`src/rtl/proximity_scanner.sv`:
```
// Time-multiplexed IR proximity sensor scanner: powers one sensor at a time,
// samples it after a settle delay and debounces each channel across scans.
//
//   state  | meaning
//   IDLE   | no channel powered, waiting for run with a non-empty mask
//   SETTLE | enable[ch] high, settle down-counter running
//   SAMPLE | enable[ch] high, synchronized pin[ch] fed to the debouncer
//   GAP    | all enables low, choose next channel / end of pass
module proximity_scanner #(
  parameter int N_SENSORS     = 4,
  parameter int SETTLE_CYCLES = 1200,
  parameter int DEBOUNCE      = 3
) (
  input  logic                 clk,
  input  logic                 rst,
  input  logic                 run,
  input  logic [N_SENSORS-1:0] mask,
  input  logic [N_SENSORS-1:0] pin,
  output logic [N_SENSORS-1:0] enable,
  output logic [N_SENSORS-1:0] detect,
  output logic                 changed,
  output logic                 scan_done,
  output logic                 busy
);

  localparam int CH_W = (N_SENSORS > 1) ? $clog2(N_SENSORS) : 1;
  localparam int SC_W = $clog2(SETTLE_CYCLES + 1);
  localparam int DB_W = $clog2(DEBOUNCE + 1);

  typedef enum logic [1:0] {IDLE, SETTLE, SAMPLE, GAP} state_t;

  state_t              state, state_nxt;
  logic [CH_W-1:0]     ch, ch_nxt;
  logic [SC_W-1:0]     settle_cnt;
  logic                settle_ld;
  logic [N_SENSORS-1:0] pin_s1, pin_s2;
  logic [DB_W-1:0]     db_cnt [N_SENSORS];

  logic                first_found, next_found;
  logic [CH_W-1:0]     first_ch, next_ch;

  // Downward loops leave the lowest qualifying index in the result.
  always_comb begin
    first_found = 1'b0;
    first_ch    = '0;
    next_found  = 1'b0;
    next_ch     = '0;
    for (int i = N_SENSORS - 1; i >= 0; i--) begin
      if (mask[i]) begin
        first_found = 1'b1;
        first_ch    = CH_W'(i);
      end
      if (mask[i] && (i > int'(ch))) begin
        next_found = 1'b1;
        next_ch    = CH_W'(i);
      end
    end
  end

  always_comb begin
    state_nxt = state;
    ch_nxt    = ch;
    settle_ld = 1'b0;
    scan_done = 1'b0;
    case (state)
      IDLE: begin
        if (run && first_found) begin
          state_nxt = SETTLE;
          ch_nxt    = first_ch;
          settle_ld = 1'b1;
        end
      end
      SETTLE: begin
        if (settle_cnt == '0) state_nxt = SAMPLE;
      end
      SAMPLE: state_nxt = GAP;
      GAP: begin
        if (!first_found) begin
          state_nxt = IDLE;
        end else if (next_found) begin
          if (run) begin
            state_nxt = SETTLE;
            ch_nxt    = next_ch;
            settle_ld = 1'b1;
          end else begin
            state_nxt = IDLE;
          end
        end else begin
          scan_done = 1'b1;
          if (run) begin
            state_nxt = SETTLE;
            ch_nxt    = first_ch;
            settle_ld = 1'b1;
          end else begin
            state_nxt = IDLE;
          end
        end
      end
      default: state_nxt = IDLE;
    endcase
  end

  always_comb begin
    enable = '0;
    if (state == SETTLE || state == SAMPLE) enable[ch] = 1'b1;
  end

  assign busy = (state != IDLE);

  always_ff @(posedge clk) begin
    if (rst) begin
      state      <= IDLE;
      ch         <= '0;
      settle_cnt <= '0;
      pin_s1     <= '0;
      pin_s2     <= '0;
      detect     <= '0;
      changed    <= 1'b0;
      db_cnt     <= '{default: '0};
    end else begin
      pin_s1  <= pin;
      pin_s2  <= pin_s1;
      state   <= state_nxt;
      ch      <= ch_nxt;
      changed <= 1'b0;
      if (settle_ld)
        settle_cnt <= SC_W'(SETTLE_CYCLES - 1);
      else if (state == SETTLE && settle_cnt != '0)
        settle_cnt <= settle_cnt - SC_W'(1);
      // Counter only advances while the sample disagrees with the published level.
      if (state == SAMPLE) begin
        if (pin_s2[ch] == detect[ch]) begin
          db_cnt[ch] <= '0;
        end else if (db_cnt[ch] == DB_W'(DEBOUNCE - 1)) begin
          detect[ch] <= pin_s2[ch];
          db_cnt[ch] <= '0;
          changed    <= 1'b1;
        end else begin
          db_cnt[ch] <= db_cnt[ch] + DB_W'(1);
        end
      end
    end
  end

endmodule

```
`config.mk`:
```
export PLATFORM = ihp-sg13g2
export DESIGN_NAME = proximity_scanner
export DESIGN_NICKNAME = d
export VERILOG_FILES = /design/src/rtl/proximity_scanner.sv
export SDC_FILE = /design/constraint.sdc
export NUM_CORES = 1
export LEC_CHECK = 0
export BUFFER_PORTS_ARGS = -buffer_cell sg13g2_buf_2
export CAP_MARGIN = 40
export CORE_ASPECT_RATIO = 0.9
export CORE_MARGIN = 25
export CORE_UTILIZATION = 49
export CTS_CLUSTER_SIZE = 5
export DETAILED_ROUTE_END_ITERATION = 6
export PLACE_DENSITY = 0.7
export SYNTH_ARGS = -nofsm -noshare
export SYNTH_HDL_FRONTEND = slang
export SYNTH_SLANG_ARGS = --single-unit
```
`constraint.sdc`:
```
create_clock -name clk -period 1.5 [get_ports clk]
set_clock_uncertainty 0.2 [all_clocks]
set_input_delay 0.225 -clock clk [delete_from_list [all_inputs] [get_ports clk]]
set_output_delay 0.225 -clock clk [all_outputs]
set_load 0.01 [all_outputs]
```
=== Yosys cells after proc, flatten, opt, wreduce, memory -nomap -nowiden ===
Cells that the tools add are included.

* Register bits: 36
* Input bits: 11
* Logic and storage cells: 105
* Output and inout port bits: 11

* Mux-type cells: 51
* Equal/unequal tests: 9
* Magnitude comparators: 7
* Reductions and logical operators: 19
* Bitwise logic cells: 5
* $add $sub $neg: 2

{| class="wikitable"
|+ Operators with widths
! kind !! number
|-
| $mux W2 || 17
|-
| $mux W11 || 2
|-
| $mux W1 || 19
|-
| $mux W8 || 2
|-
| $logic_not A11 Y1 || 1
|-
| $reduce_bool A11 Y1 || 1
|-
| $sub A11 B1 Y11 const B || 1
|-
| $and A8 B8 Y8 || 1
|-
| $bwmux W8 || 1
|-
| $ne A2 B2 Y1 const B || 4
|-
| $not A8 Y8 || 1
|-
| $pmux W2 S4 || 1
|-
| $logic_and A1 B1 Y1 || 7
|-
| $eq A2 B2 Y1 const B || 3
|-
| $reduce_bool A2 Y1 || 3
|-
| $bmux W1 S2 || 2
|-
| $bmux W2 S2 || 1
|-
| $bwmux W4 || 1
|-
| $demux W2 S2 || 1
|-
| $gt A2 B2 Y1 const A || 2
|-
| $mux W4 || 1
|-
| $pmux W2 S2 || 1
|-
| $reduce_and A4 Y1 || 1
|-
| $ge A3 B3 Y1 const B || 1
|-
| 17 further kinds || 18
|}

=== Longest topological paths before layout ===
* Depth in word-level cells: 9
* Mapped depth: 7

=== Least setup slack after synthesis ===
Ideal clock, no wire load.

* Path type: register to register
* Start: reg ch[0]
* End: reg detect[0]
* Setup time: 122 ps
* Buffers on the path: 1
* Period minus slack after synthesis: 1344 ps
* Data arrival time: 1022 ps
* Stages on the path, launching flop included: 7
* Setup slack: 156 ps
* Cell sequence: dfrbpq_1 -> buf_16 -> mux4_1 -> xnor2_1 -> a221oi_1 -> a21oi_1 -> nor2b_1

* Longest elaborated chain between the ends: 6
* Elaborated cells on any way between the ends: 18

{| class="wikitable"
|+ Ends and longest elaborated chain
! what !! line !! text
|-
| start: declaration || 33 || <nowiki>logic [CH_W-1:0] ch, ch_nxt;</nowiki>
|-
| start signal: assignment || 124 || <nowiki>ch <= ch_nxt;</nowiki>
|-
| $not A2 Y3 (not written as such) || 134 || <nowiki>end else if (db_cnt[ch] == DB_W'(DEBOUNCE - 1)) begin</nowiki>
|-
| $bmux W2 S2 || 134 ||
|-
| $mux W2 (not written as such) (2 in a row) || 134 ||
|-
| $eq A2 B2 Y1 || 134 ||
|-
| $reduce_and A3 Y1 (no source line) || - ||
|-
| end signal: indexed assignment || 135 || <nowiki>detect[ch] <= pin_s2[ch];</nowiki>
|-
| end: declaration || 20 || <nowiki>output logic [N_SENSORS-1:0] detect,</nowiki>
|}

Parallel ways exist; a longest one is shown, timed or not. The select of a mux whose other input is x is not followed.
A chain may end at the register's enable or synchronous reset.

=== Worst setup path after layout ===
* Start: reg ch[0]
* End: out scan_done

* Longest elaborated chain between the ends: 8
* Elaborated cells on any way between the ends: 12

{| class="wikitable"
|+ Ends and longest elaborated chain
! what !! line !! text
|-
| $gt A2 B2 Y1 || 53 || <nowiki>if (mask[i] && (i > int'(ch))) begin</nowiki>
|-
| $logic_and A1 B1 Y1 || 53 ||
|-
| $mux W1 (2 in a row) || 53 ||
|-
| $mux W1 (*) || 53 ||
|-
| $mux W1 (*) || 80 || <nowiki>end else if (next_found) begin</nowiki>
|-
| $mux W1 (*) || 78 || <nowiki>if (!first_found) begin</nowiki>
|-
| $mux W1 (*) || 65 || <nowiki>case (state)</nowiki>
|-
| end: declaration || 22 || <nowiki>output logic scan_done,</nowiki>
|}

Every way passes the cells marked *; elsewhere a longest branch is shown, timed or not.

==> results.ini <==
[clock_network]
tritoncts = built
clockBufferDepth = 2
cts_buffers = 9
htreeDepth = 3
cts-root-buf = buf_4
clock_latency_ps = 220
path_clk_slew_ps = 40
clkSinkCount = 36

[floorplanning]
io_pins = 22
dieArea_um2 = 18490
die_w_um = 140.6
core-area_um2 = 7125
die_h_um = 131.5
std_cell_rows = 21
nWellTaps = 0
start_util = 0.5080

[placed_design]
dp_hpwl_um = 4542
place.gp.congestion = 0.5321
port-buffer-count = 21
dpl_cell_area_um2 = 4099

[detailed_routing]
drt_wl_total_um = 5921
vias_per_cell = 5.371
drt_iter0_drc = 58
postRouteAntennaNets = 0
dr.pass1.iters = 5
drc = 0
via_count = 1665
wl_per_cell_um = 19.10

[synth]
ys_types = 30
syn_area_um2 = 3620
ys.warnings.count = 1
yosysTopAreaCell = dfrbpq_1
ys_ff_latch = 36
netlist_top_cells_area = dfrbpq_1, a21oi_1, nor2b_1
seq_area_frac_synth = 0.4872
syn_area_per_cell_um2 = 16.91
synth_cells = 214
synth.top_cell.area_share = 0.4872

[sta]
tightest_slew_ps = 233.3
rsz0062_at_grt = true
final_max_slew_viol_count = 0
min_period_over_period = 0.9468
max_freq_ghz = 0.7041
slew_headroom = 0.9070
min_period_ps = 1420
finalSetupViolCount = 0
hold_ws_ps = 59.12
drv_fanout = 0
hold_viol_final = 0

[global_route]
first_global_vias = 1645
grt-ovfl-total = 0
track_usage = 0.04517
grt_pass1_wl_um = 9360
grt_max_degree = 9
antenna_found_initial = 0

[power]
vdd_drop_max_mv = 2.483
switchingPower_uw = 439.5
powerDensity_nw_per_um2 = 503.5
switching_share = 0.1971
clkPwrFrac = 0.200
seq_power_share = 0.634
internal_power_mw = 1.790
power_frac_comb = 0.166
p_leak_nw = 188.9

[setup_path]
reg2reg_slack_ps = 100
path_cells = buf_8, buf_2, nor2_2, a21oi_1, nor2b_2, buf_2
worstPathMaxFanout = 8
crit_path_start_kind = register
crit_type = register to output pin
worstPathArrival_ps = 1000
cpPeakStageDelay_ps = 220
cp_num_buf_inv = 3
path_common_cell = buf_2
critPathTopFamily = buffers and inverters
worst_ep_required_time_ps = 1070
end_kind = output pin
slowest_stage = dfrbpq_2

[final_layout]
nFillCells = 378
area_growth_pct = 22.36
num-nets-final = 319
drive_gt1_frac = 0.1774
fin_area_um2 = 4429
antennaDiodeCount = 0
regArea_um2 = 1767
multi_input_area_um2 = 1660

[min_path]
hold_path.class = register to register

[job]
max_cap_violations = 0

[status]
status = completed

==> layout by cell type, fill, tap and decap left out, types with 4 or more instances in the layout <==
cell type | netlist | layout
nor2_1 | 15 | 14
dlygate4sd3_1 | 0 | 5
mux2_1 | 5 | 5
a21oi_1 | 32 | 32
tiehi | 1 | 36
inv_1 | 11 | 15
nand2b_1 | 10 | 10
nand2_1 | 19 | 18
buf_2 | 0 | 29
nand3_1 | 5 | 5
or2_1 | 4 | 4
nor2b_1 | 17 | 15
buf_1 | 4 | 18
and2_1 | 8 | 8
o21ai_1 | 12 | 12
nor4_1 | 4 | 4
dfrbpq_1 | 36 | 34
buf_4 | 0 | 11
==> final timing paths <==
kind,from,to,cells past startpoint
max reg2reg,ch[1]$_SDFFE_PP0P_,db_cnt[0]$_SDFFE_PP0P_,5
min reg2reg,pin_s1[0]$_SDFF_PP0_,pin_s2[0]$_SDFF_PP0_,1
max,ch[0]$_SDFFE_PP0P_,scan_done,6
min,pin_s1[0]$_SDFF_PP0_,pin_s2[0]$_SDFF_PP0_,1
==> cell type report <==
class / count / area share
clock inverter: 4 / 0.004916
tie: 36 / 0.05899
clock buffer: 9 / 0.02950
multi-input combinational: 159 / 0.3748
sequential: 36 / 0.3990
inverter: 11 / 0.01352
timing repair buffer: 55 / 0.1192
==> state kept, by name, summed over array words and instances (netlist names) <==
name	flops
state	2
detect	4
db_cnt	8
ch	2
pin_s1	4
settle_cnt	11
changed	1
pin_s2	4
==> power by group through the flow <==
stage	Combinational (mW)	Clock [mW]	Sequential [mW]
floorplan	0.265	0	1.42
global placement	0.336	0	1.43
detailed placement	0.339	0	1.43
CTS	0.355	0.460	1.42
global route	0.412	0.513	1.42
finish	0.371	0.445	1.41
==> cells by family after synthesis <==
| group | after synthesis | share of synthesized area |
|---|---|---|
| xor gates and xnor gates | 5 | 0.02005 |
| other | 1 | 0.002005 |
| and+or+nand+nor | 94 | 0.2331 |
| DFF | 36 | 0.4872 |
| AOI/OAI and AO/OA | 49 | 0.1283 |
| muxes | 11 | 0.07318 |
| buffers and inverters | 18 | 0.05614 |
==> repair_timing <==
item                                   CTS  global route
setup endpoints to repair                6            12
pin swaps                                0             3
endpoints found under the hold margin    6             0
setup buffers                            0             7
hold buffers                             5             0
resized for setup                        5             6
==> cells in the mapped netlist <==
cell type   n
dfrbpq_1   36
a21oi_1    32
nand2_1    19
nor2b_1    17
nor2_1     15
o21ai_1    12
inv_1      11
nand2b_1   10
and2_1      8
mux2_1      5
nand3_1     5
buf_1       4
nor4_1      4
or2_1       4
a221oi_1    3
mux2_2      3
mux4_1      3
nand3b_1    3
nor3_1      3
xor2_1      3
a22oi_1     2
buf_16      2
nor3_2      2
xnor2_1     2
buf_8       1
nand4_1     1
nor2_2      1
nor2b_2     1
nor4_2      1
tiehi       1
==> layer usage <==
| metal | track usage | up-vias | wire length, um |
|---|---|---|---|
| Metal1 | - | 922 | - |
| Metal2 | 0.1045 | 714 | 3082 |
| Metal3 | 0.07870 | 27 | 2759 |
| Metal4 | 0 | 2 | 69 |
| Metal5 | 0 | - | 10 |
==> stage by stage <==
step | std cells | util | worst slack, ps | TNS, ps | total power, mW
after floorplan | 249 | - | 155.8 | 0 | 1.684
final | 310 | 0.6216 | 79.79 | 0 | 2.230
after detailed placement | 285 | 0.5752 | 31.46 | 0 | 1.767
after CTS | 303 | 0.6106 | 18.39 | 0 | 2.230
after global routing | 310 | 0.6216 | -8.527 | -15.91 | 2.343
after global placement | 285 | 0.5752 | 36.28 | 0 | 1.763
Note: power is estimated with default switching activity, not from simulation.
